==> config.mk <==
export PLATFORM = ihp-sg13g2
export DESIGN_NAME = alu_exec_pipe
export DESIGN_NICKNAME = d
export VERILOG_FILES = /design/src/rtl/alu_pkg.sv /design/src/rtl/alu_core.sv /design/src/rtl/alu_exec_pipe.sv
export SDC_FILE = /design/constraint.sdc
export NUM_CORES = 1
export LEC_CHECK = 0
export BUFFER_PORTS_ARGS = -buffer_cell sg13g2_buf_2
export CORE_AREA = 18 18 260 263
export CTS_CLUSTER_DIAMETER = 40
export DETAILED_ROUTE_END_ITERATION = 8
export DIE_AREA = 0 0 278 281
export GPL_TIMING_DRIVEN = 0
export PLACE_DENSITY = 0.47
export SLEW_MARGIN = 5
export SYNTH_ARGS = -nofsm -noshare
export SYNTH_HDL_FRONTEND = slang
export SYNTH_SLANG_ARGS = --single-unit
==> constraint.sdc <==
create_clock -name clk -period 3.18 [get_ports clk]
set_input_delay 0.159 -clock clk [delete_from_list [all_inputs] [get_ports clk]]
set_output_delay 0.159 -clock clk [all_outputs]
set_load 0.02 [all_outputs]
==> src/rtl/alu_pkg.sv <==
// Shared ALUCtl encodings used by the ALU control decoder and the execute stage.
package alu_pkg;

    localparam logic [3:0] ALU_AND = 4'b0000;
    localparam logic [3:0] ALU_OR  = 4'b0001;
    localparam logic [3:0] ALU_ADD = 4'b0010;
    localparam logic [3:0] ALU_SUB = 4'b0110;
    localparam logic [3:0] ALU_SLT = 4'b0111;
    localparam logic [3:0] ALU_NOR = 4'b1100;
    localparam logic [3:0] ALU_BAD = 4'b1111;

    function automatic logic is_legal_ctl(input logic [3:0] ctl);
        return (ctl == ALU_AND) || (ctl == ALU_OR)  || (ctl == ALU_ADD) ||
               (ctl == ALU_SUB) || (ctl == ALU_SLT) || (ctl == ALU_NOR);
    endfunction

endpackage

==> src/rtl/alu_core.sv <==
// Combinational ALU: evaluates one ALUCtl operation with zero/overflow/illegal flags.
module alu_core
    import alu_pkg::*;
#(
    parameter int WIDTH = 32
) (
    input  logic [3:0]       i_ctl,
    input  logic [WIDTH-1:0] i_a,
    input  logic [WIDTH-1:0] i_b,
    output logic [WIDTH-1:0] o_result,
    output logic             o_zero,
    output logic             o_ovf,
    output logic             o_illegal
);

    localparam int MSB = WIDTH - 1;

    logic [WIDTH-1:0] w_sum;
    logic [WIDTH-1:0] w_diff;
    logic             w_ovf_add;
    logic             w_ovf_sub;

    assign w_sum     = i_a + i_b;
    assign w_diff    = i_a - i_b;
    assign w_ovf_add = (i_a[MSB] == i_b[MSB]) && (w_sum[MSB]  != i_a[MSB]);
    assign w_ovf_sub = (i_a[MSB] != i_b[MSB]) && (w_diff[MSB] != i_a[MSB]);

    // NOTE: every output gets a default before the case so no path leaves one unassigned (no latch).
    always_comb begin
        o_result  = '0;
        o_ovf     = 1'b0;
        o_illegal = !is_legal_ctl(i_ctl);
        unique case (i_ctl)
            ALU_AND: o_result = i_a & i_b;
            ALU_OR:  o_result = i_a | i_b;
            ALU_ADD: begin
                o_result = w_sum;
                o_ovf    = w_ovf_add;
            end
            ALU_SUB: begin
                o_result = w_diff;
                o_ovf    = w_ovf_sub;
            end
            // Signed less-than: the true sign of a-b is the raw sign corrected by overflow.
            ALU_SLT: o_result[0] = w_diff[MSB] ^ w_ovf_sub;
            ALU_NOR: o_result = ~(i_a | i_b);
            default: o_result = '0;
        endcase
    end

    assign o_zero = (o_result == '0);

endmodule

==> src/rtl/alu_exec_pipe.sv <==
// Execute stage: valid/ready handshake around alu_core with two registered stages and full backpressure.
module alu_exec_pipe
    import alu_pkg::*;
#(
    parameter int WIDTH = 32
) (
    input  logic             clk,
    input  logic             reset,
    input  logic             in_valid,
    output logic             in_ready,
    input  logic [3:0]       in_ctl,
    input  logic [WIDTH-1:0] in_a,
    input  logic [WIDTH-1:0] in_b,
    output logic             out_valid,
    input  logic             out_ready,
    output logic [WIDTH-1:0] out_result,
    output logic             out_zero,
    output logic             out_ovf,
    output logic             out_illegal
);

    logic             r_s1_valid;
    logic [3:0]       r_s1_ctl;
    logic [WIDTH-1:0] r_s1_a;
    logic [WIDTH-1:0] r_s1_b;

    logic             r_s2_valid;
    logic [WIDTH-1:0] r_s2_result;
    logic             r_s2_zero;
    logic             r_s2_ovf;
    logic             r_s2_illegal;

    logic             w_s1_advance;
    logic [WIDTH-1:0] w_result;
    logic             w_zero;
    logic             w_ovf;
    logic             w_illegal;

    // S2 is free when empty or draining this cycle; S1 may refill whenever it moves on or is empty.
    assign w_s1_advance = !r_s2_valid || out_ready;
    assign in_ready     = !r_s1_valid || w_s1_advance;

    // NOTE: operand registers carry no reset; r_s1_valid alone qualifies them, so stale data is harmless.
    always_ff @(posedge clk) begin
        if (reset) begin
            r_s1_valid <= 1'b0;
        end else if (in_ready) begin
            // NOTE: non-blocking assignments keep every register sampling pre-edge values.
            r_s1_valid <= in_valid;
            if (in_valid) begin
                r_s1_ctl <= in_ctl;
                r_s1_a   <= in_a;
                r_s1_b   <= in_b;
            end
        end
    end

    alu_core #(
        .WIDTH(WIDTH)
    ) u_alu_core (
        .i_ctl    (r_s1_ctl),
        .i_a      (r_s1_a),
        .i_b      (r_s1_b),
        .o_result (w_result),
        .o_zero   (w_zero),
        .o_ovf    (w_ovf),
        .o_illegal(w_illegal)
    );

    always_ff @(posedge clk) begin
        if (reset) begin
            r_s2_valid   <= 1'b0;
            r_s2_result  <= '0;
            r_s2_zero    <= 1'b0;
            r_s2_ovf     <= 1'b0;
            r_s2_illegal <= 1'b0;
        end else if (w_s1_advance) begin
            r_s2_valid <= r_s1_valid;
            if (r_s1_valid) begin
                r_s2_result  <= w_result;
                r_s2_zero    <= w_zero;
                r_s2_ovf     <= w_ovf;
                r_s2_illegal <= w_illegal;
            end
        end
    end

    assign out_valid   = r_s2_valid;
    assign out_result  = r_s2_result;
    assign out_zero    = r_s2_zero;
    assign out_ovf     = r_s2_ovf;
    assign out_illegal = r_s2_illegal;

endmodule

==> results of run 1 <==
[synthesized netlist by cell type, types with 32 or more instances]
master,n,area [µm²]
nand3_1,32,290.3
xnor2_1,32,464.5
mux2_1,79,1433
buf_1,79,573.4
dfrbpq_1,105,5144
a21oi_1,96,870.9
inv_1,49,266.7
o21ai_1,127,1152
a221oi_1,44,638.7
nor2_1,142,1031
nor3_1,41,372.0
nand2_1,104,754.8
[flip-flops by register name, summed over array words and instances (netlist names)]
name	count
out_result	32
r_s1_b	32
out_ovf	1
r_s1_valid	1
out_illegal	1
out_zero	1
out_valid	1
r_s1_ctl	4
r_s1_a	32
[repair_timing]
| action | in CTS | in global routing |
|---|---|---|
| hold endpoints to repair | 13 | 3 |
| pin swaps | 28 | 43 |
| setup endpoints to repair | 5 | 7 |
| gates resized for setup | 13 | 44 |
| hold buffers | 13 | 3 |
| setup buffers | 54 | 32 |
[worst paths after layout]
check,startpoint,endpoint,slack (ps),depth (start not counted)
hold reg to reg,out_result[9],out_result[9],300,2
setup reg to reg,r_s1_a[2],out_zero,30,23
setup / recovery,r_s1_a[2],out_zero,30,23
hold / removal,in_a[11],r_s1_a[11],40,2
[routing by layer]
| metal | up-vias | global-route usage, % |
|---|---|---|
| Metal1 | 4938 | - |
| Metal2 | 4386 | 19.29 |
| Metal3 | 297 | 12.83 |
| Metal4 | 4 | 0.3702 |
| Metal5 | - | 0 |
[stage by stage]
stage	instances	hold slack, ps	power, W
2_1_floorplan	1293	262.3	0.003434
3_3_place_gp	1401	294.6	0.003906
3_5_place_dp	1482	299.7	0.003990
4_1_cts	1573	0.5359	0.005335
5_1_grt	1598	2.696	0.005715
6_report	1598	36.07	0.005404
[power by group]
part	switching (W)	total [W]	internal, W
Clock	0.000444	0.00121	0.000762
Combinational	0.00124	0.00217	0.000934
Sequential	0.0000505	0.00202	0.00197
Total	0.00173	0.00540	0.00367
[logic make-up after synthesis]
logic type | Yosys count | synth area share (%)
flops | 105 | 31.84
other cells | 1 | 0.04492
mux | 82 | 9.355
buf+inv | 166 | 9.287
compound gates | 321 | 20.46
simple gates | 460 | 24.17
xor+xnor | 54 | 4.851
[critical path: cells and delay by family, from the launching register on]
family / cells / cell delay (ps)
AOI/OAI and AO/OA: 9 / 1270
buffers and inverters: 8 / 820
and+or+nand+nor: 5 / 630
DFF: 1 / 210
xor gates and xnor gates: 1 / 90
[final cells by class]
cell class | instances | area (µm²)
tie cells | 105 | 762.0
clock buffers | 17 | 749.3
repair buffers | 287 | 2584
multi-input cells | 917 | 9624
plain buffers | 109 | 1141
clock inverters | 7 | 38.10
fillers | 3970 | 38080
flip-flops and latches | 105 | 5151
inverters | 51 | 281.2
==> results.yml, run 1 <==
status:
  status: "complete, but fails checks"
  violations: "max-fanout violations"
critical_path:
  path_class: "register to register"
  cp.required_ps: 3380
  cp_slowest_stage_delay_ps: 210
  cp-start-kind: "register"
  cp_data_arrival_time_ps: 3350
  crit_path_max_fanout: 7
  crit_chain: "buf_16 -> buf_2 -> inv_1 -> a221oi_1 -> or3_2 -> a221oi_1 -> a221oi_1 -> buf_4 -> nand3_1 -> buf_1 -> nand3_1 -> buf_4 -> a21oi_2 -> a221oi_1 -> buf_2 -> o21ai_1 -> a221oi_1 -> nor4_2 -> buf_2 -> xor2_1 -> a221oi_1 -> and4_1 -> a21o_1"
  end_kind: "register"
  worst_path_max_delay_cell: "dfrbpq_2"
  timing.critical_path.mode_cell: "a221oi_1"
sta:
  worstMarginPinSlew_ps: 394.0
  fin_ws_ps: 26.13
  rsz0062_at_grt: "true"
  post-route-period-util_pct: 99.18
  drv_slew: 0
  fanout_violations: 1
  final.min_clock_period_ps: 3154
  relSlewSlack_pct: 84.29
  finClkSkew_ps: 10.67
  max_freq_mhz: 317.1
  tns_ps: 0
  final_hold_viol_count: 0
  setup_viol: 0
cells_and_area:
  drive_gt1_share_pct: 14.21
  post-route-util_pct: 34.81
  final_cell_mix: "buf_1 (207), buf_2 (140), nor2_1 (139)"
  diodes: 0
  fin_nets: 1665
  syn2layout_area_growth_pct: 25.83
  stdcell_area_um2: 20330
  final_common_cell: "buf_1"
clock_network:
  cts.sinks: 105
  cts_buffers: 17
  tritoncts: "done"
  clkLatencyLatePin_ps: 320
  clockRootBuffer: "buf_8"
  htree_levels: 4
  clk_pin_slew_ps: 40
  cts_buffer_depth: 2
global_route:
  antenna_found_initial: 0
  grt_first_pass_wirelength_um: 69870
  gr-total-overflow: 0
  grt_pass1_vias: 9404
  grt_max_degree: 17
  grt_usage_pct: 7.966
run:
  cap_violations: 0
drt:
  wl_metal4_um: 2227
  vias: 9625
  top_layer_used: "Metal5"
  metal3_length_um: 21210
  drt-metal2-wl_um: 24430
  post_drt_wl_per_cell_um: 29.96
  dr.pass1.iters: 5
  wl_um: 47870
  viasPerCell: 6.023
  ant_nets: 0
  drt_iter0_markers: 517
  drcViolationCount: 0
yosys:
  ys_ff_latch: 105
  synthFlopType: "dfrbpq_1"
  ys_seq_area_share_pct: 31.84
  yosysWarnings: 1
  yosysUniqueCellTypes: 37
  syn_area_um2: 16160
  avgSynthCellArea_um2: 13.59
  synth_cells: 1189
die:
  die_area_um2: 78120
  die-height_um: 281
  design.portCount: 109
  fp.coreArea_um2: 58410
  die-width_um: 278
  initial_utilization_pct: 27.66
  tap_cells: 0
  fp-row-count: 64
power_and_ir_drop:
  vdd_ir_drop_max_uv: 4318
  power_leakage_nw: 2462
  p_per_area_nw_per_um2: 265.8
placement:
  portBuffers: 108
  gp_congestion: 0.4837
  dpl_cell_area_um2: 18480
  dp_hpwl_um: 38310
  pre_cts_ws_ps: -418.8
min_path:
  holdCritPathClass: "input port to register"
(Power assumes the default switching activity.)
==> inputs of run 2 (changes only) <==
--- a/config.mk
+++ b/config.mk
@@ -12,6 +12,7 @@
 export DIE_AREA = 0 0 278 281
 export GPL_TIMING_DRIVEN = 0
 export PLACE_DENSITY = 0.47
+export REMOVE_ABC_BUFFERS = 1
 export SLEW_MARGIN = 5
 export SYNTH_ARGS = -nofsm -noshare
 export SYNTH_HDL_FRONTEND = slang
==> results.yml, run 2 (synthesized netlist as in run 1, its figures left out) <==
status:
  status: "complete, but fails checks"
  violations: "max-fanout violations, negative setup slack"
sta:
  post-route-period-util_pct: 100.1
  fin_hold_ws_ps: 43.47
  worstMarginPinSlew_ps: 420.2
  finClkSkew_ps: 4.493
  tns_ps: -1.818
  rsz0062_at_grt: "true"
  final.min_clock_period_ps: 3182
  max_freq_mhz: 314.3
  drv_slew: 0
  fin_ws_ps: -1.818
  fanout_violations: 1
  setup_viol: 1
  relSlewSlack_pct: 83.24
  final_hold_viol_count: 0
min_path:
  min_path_cells: 2
  holdCritPathClass: "input port to register"
cells_and_area:
  final_cell_mix: "buf_1 (151), nor2_1 (139), buf_2 (131)"
  drive_gt1_share_pct: 13.19
  diodes: 0
  post-route-util_pct: 32.66
  final_common_cell: "buf_1"
  fin_nets: 1560
  syn2layout_area_growth_pct: 18.08
global_route:
  grt_max_degree: 17
  grt_pass1_vias: 9016
  grt_usage_pct: 7.479
  antenna_found_initial: 0
  gr-total-overflow: 0
  grt_first_pass_wirelength_um: 66460
critical_path:
  critPathTopFamily: "simple AND/OR/NAND/NOR gates"
  timing.critical_path.mode_cell: "a21o_1"
  crit-reg2reg-launch: "r_s1_b[0]"
  worst_path_max_delay_cell: "nand4_1"
  cp.depth: 20
  crit_end: "out_zero"
  crit_chain: "buf_8 -> buf_1 -> buf_1 -> a21o_1 -> nand3_1 -> a221oi_1 -> buf_2 -> a21o_1 -> nand3_1 -> and2_1 -> o21ai_1 -> a21o_1 -> mux2_1 -> a221oi_1 -> nand4_1 -> nor3_2 -> nand4_1 -> nor4_2 -> and4_1 -> a21o_1"
  worstRegToRegCells: 20
  path_class: "register to register"
  crit_path_max_fanout: 4
  cp.required_ps: 3370
  cp_slowest_stage_delay_ps: 240
  startpoint: "r_s1_b[0]"
  crit_buf_inv: 4
  cp_data_arrival_time_ps: 3370
  timing.rr.end: "out_zero"
  r2r_slack_ps: -2
  end_kind: "register"
  cp-start-kind: "register"
die:
  fp.coreArea_um2: 58410
  tap_cells: 0
  initial_utilization_pct: 27.66
  design.portCount: 109
  die-height_um: 281
  die-width_um: 278
  die_area_um2: 78120
  fp-row-count: 64
drt:
  ant_nets: 0
  drcViolationCount: 0
  viasPerCell: 6.163
  dr.pass1.iters: 5
  drt_iter0_markers: 590
  wl_um: 45120
  vias: 9201
  post_drt_wl_per_cell_um: 30.22
power_and_ir_drop:
  clkPwrFrac_pct: 23.1
  p_int_w: 0.003543
  p_sw_w: 0.001673
  power_leakage_nw: 2521
  comb_power_share_pct: 36.7
  p_per_area_nw_per_um2: 273.5
  power.total_w: 0.005218
  p_seq_share_pct: 40.2
  swShare_pct: 32.05
  vdd_ir_drop_max_uv: 4600
placement:
  gp_congestion: 0.4808
  portBuffers: 108
  pre_cts_ws_ps: -1111
  dp_hpwl_um: 35430
clock_network:
  cts.sinks: 105
  cts_buffers: 17
  tritoncts: "done"
  cts_buffer_depth: 2
  clockRootBuffer: "buf_8"
  htree_levels: 4
  clk_pin_slew_ps: 30
  clkLatencyLatePin_ps: 300
  hold_buffers: 0
run:
  cap_violations: 0
[run 2: power by group through the flow]
stage,logic (W),clock network [W],registers [W]
2_1_floorplan,0.00116,0,0.00216
3_3_place_gp,0.00153,0,0.00222
3_5_place_dp,0.00171,0,0.00211
4_1_cts,0.00182,0.00124,0.00210
5_1_grt,0.00211,0.00129,0.00212
6_report,0.00191,0.00121,0.00210
[run 2: worst min path at each step]
stage | startpoint | end | slack, ps
floorplan | reset | out_result[28] | 210
global placement | out_result[28] | out_result[28] | 300
detailed placement | out_result[5] | out_result[5] | 300
CTS | in_b[14] | r_s1_b[14] | 7
global route | in_b[19] | r_s1_b[19] | 0.8
finish | in_b[14] | r_s1_b[14] | 40
[run 2: per-layer routing]
| metal | global-route usage (%) | routed length [µm] | vias up |
|---|---|---|---|
| Metal5 | 0 | 19 | - |
| Metal4 | 0.1688 | 2035 | 4 |
| Metal3 | 12.00 | 19740 | 291 |
| Metal2 | 18.35 | 23320 | 4192 |
| Metal1 | - | - | 4714 |
[run 2: timing repair]
item                                   in CTS  in global routing
setup buffers                              51                 24
setup endpoints to repair                   8                  7
resized for setup                          37                 31
endpoints found under the hold margin       0                  0
gates cloned                                0                  0
pin swaps                                  26                 23
[run 2: cell type report]
type,instances,area (µm²)
Multi-Input combinational cell,917,9629
Timing Repair Buffer,291,2460
Tie cell,105,762.0
Inverter,51,283.0
Sequential cell,105,5157
Clock inverter,7,38.10
Clock buffer,17,749.3
Fill cell,4031,39330
[run 2: metrics by stage]
step                instance area (µm²)  std cells
finish                            19080       1493
global route                      19080       1493
CTS                               18770       1469
detailed placement                17490       1398
global placement                  16670       1286
floorplan                         15690       1178
==> inputs of run 3 (changes only) <==
--- a/config.mk
+++ b/config.mk
@@ -6,10 +6,10 @@
 export NUM_CORES = 1
 export LEC_CHECK = 0
 export BUFFER_PORTS_ARGS = -buffer_cell sg13g2_buf_2
-export CORE_AREA = 18 18 260 263
+export CORE_AREA = 18 18 273 250
 export CTS_CLUSTER_DIAMETER = 40
 export DETAILED_ROUTE_END_ITERATION = 8
-export DIE_AREA = 0 0 278 281
+export DIE_AREA = 0 0 291 268
 export GPL_TIMING_DRIVEN = 0
 export PLACE_DENSITY = 0.47
 export REMOVE_ABC_BUFFERS = 1
==> constraint.sdc (replaced) <==
create_clock -name clk -period 3.18 [get_ports clk]
set_input_delay 0.477 -clock clk [delete_from_list [all_inputs] [get_ports clk]]
set_output_delay 0.477 -clock clk [all_outputs]
set_load 0.02 [all_outputs]
==> results.yml, run 3 (synthesized netlist as in run 1, its figures left out) <==
global_route:
  grt_max_degree: 17
  grt_pass1_vias: 9138
  grt_usage_pct: 7.350
  grt_first_pass_wirelength_um: 65000
  antenna_found_initial: 0
  gr-total-overflow: 0
min_path:
  holdCritPathClass: "register to register"
  min_path_cells: 2
  holdPathEnd: "out_result[17]"
  hold_start: "out_result[17]"
cells_and_area:
  final_cell_mix: "buf_1 (150), nor2_1 (138), o21ai_1 (127), buf_2 (127), tiehi (105)"
  fin_nets: 1554
  post-route-util_pct: 32.38
  drive_gt1_share_pct: 13.05
  final_cells: 1487
  diodes: 0
  final_common_cell: "buf_1"
  syn2layout_area_growth_pct: 17.56
status:
  violations: "max-fanout violations"
  status: "complete, but fails checks"
sta:
  final.min_clock_period_ps: 3172
  final_hold_viol_count: 0
  rsz0062_at_grt: "true"
  finClkSkew_ps: 13.31
  post-route-period-util_pct: 99.74
  setup_viol: 0
  worstMarginPinSlew_ps: 381.6
  relSlewSlack_pct: 84.78
  fanout_violations: 1
  max_freq_mhz: 315.3
  fin_hold_ws_ps: 305.0
  drv_slew: 0
drt:
  post_drt_wl_per_cell_um: 29.89
  metal3_length_um: 20580
  dr.pass1.iters: 5
  drcViolationCount: 0
  drt-metal2-wl_um: 22130
  drt_iter0_markers: 508
  wl_um: 44450
  wl_metal4_um: 1736
  viasPerCell: 6.142
  ant_nets: 0
  vias: 9133
clock_network:
  cts_buffer_depth: 2
  cts_buffers: 17
  htree_levels: 4
  tritoncts: "done"
  clkLatencyLatePin_ps: 320
  cts.sinks: 105
  clockRootBuffer: "buf_8"
  clk_pin_slew_ps: 30
critical_path:
  path_class: "register to register"
  timing.rr.end: "out_zero"
  crit_path_max_fanout: 8
  cp_data_arrival_time_ps: 3360
  cp-start-kind: "register"
  r2r_slack_ps: 8
  end_kind: "register"
  worstRegToRegCells: 20
  crit-reg2reg-launch: "r_s1_a[2]"
  cp.required_ps: 3370
power_and_ir_drop:
  power_leakage_nw: 2542
  vdd_ir_drop_max_uv: 6788
  p_per_area_nw_per_um2: 272.4
die:
  design.portCount: 109
  die-width_um: 291
  die_area_um2: 77990
  fp-row-count: 61
  die-height_um: 268
  initial_utilization_pct: 27.54
  tap_cells: 0
  fp.coreArea_um2: 58660
run:
  cap_violations: 0
placement:
  gp_congestion: 0.4878
  dp.cells: 1401
  dp_hpwl_um: 35250
  portBuffers: 108
==> run 3: routing by layer <==
metal,up-vias,GRT usage (%),share of wire [%]
Metal1,4701,-,-
Metal2,4200,16.98,50
Metal3,232,12.63,46
Metal4,0,0.2084,3.9
Metal5,-,0,0
==> run 3: worst max-delay path: stages, from the launching register on <==
cell and delay, ps:
dfrbpq_2 190, buf_8 90, inv_1 50, a221oi_1 130, or3_2 220, a221oi_1 180
a221oi_1 110, buf_2 120, nand3_1 100, a221oi_1 140, buf_2 120, o21ai_1 110
nand4_1 170, mux2_1 160, a221oi_1 190, buf_2 140, and3_1 120, nand4_1 240
nor4_2 190, and4_1 190, a21o_1 100
==> run 3: repair_timing <==
action                                  in CTS  in global routing
hold buffers                                 0                  0
setup buffers                               29                 38
endpoints found under the setup margin       9                  7
pin swaps                                   23                 46
resized for setup                           26                 37
==> run 3: cell type report <==
cell class / count / area, µm²
fillers: 4042 / 39660
multi-input cells: 917 / 9620
flip-flops and latches: 105 / 5158
repair buffers: 285 / 2384
tie cells: 105 / 762.0
clock buffers: 17 / 749.3
inverters: 51 / 283.0
clock inverters: 7 / 38.10
==> run 3: how the worst max path moves through the flow <==
stage               slack (ps)         to         from  cells past startpoint
finish                       8   out_zero    r_s1_a[2]                     20
global route              -260   out_zero    r_s1_a[2]                     20
CTS                         20   out_zero    r_s1_a[1]                     20
detailed placement       -1080   out_zero  r_s1_ctl[0]                     22
global placement         -2200  r_s1_b[1]        reset                      4
floorplan                 -260  r_s1_b[1]    out_ready                      4
==> run 3: power breakdown <==
group / switching, W / internal, W / total [W]
sequential: 0.000125 / 0.00198 / 0.00210
clock: 0.000433 / 0.000762 / 0.00120
combinational: 0.00108 / 0.000794 / 0.00187
total: 0.00164 / 0.00353 / 0.00517
==> run 3: per-stage QoR <==
| step | instance area [µm²] | setup WS (ps) | TNS [ps] | power (W) |
|---|---|---|---|---|
| floorplan | 15690 | -262.9 | -12380 | 0.003311 |
| global placement | 16670 | -2195 | -161000 | 0.003758 |
| detailed placement | 17510 | -1083 | -3469 | 0.003815 |
| CTS | 18600 | 19.35 | 0 | 0.005105 |
| global route | 19000 | -258.0 | -381.5 | 0.005479 |
| finish | 19000 | 8.269 | 0 | 0.005175 |
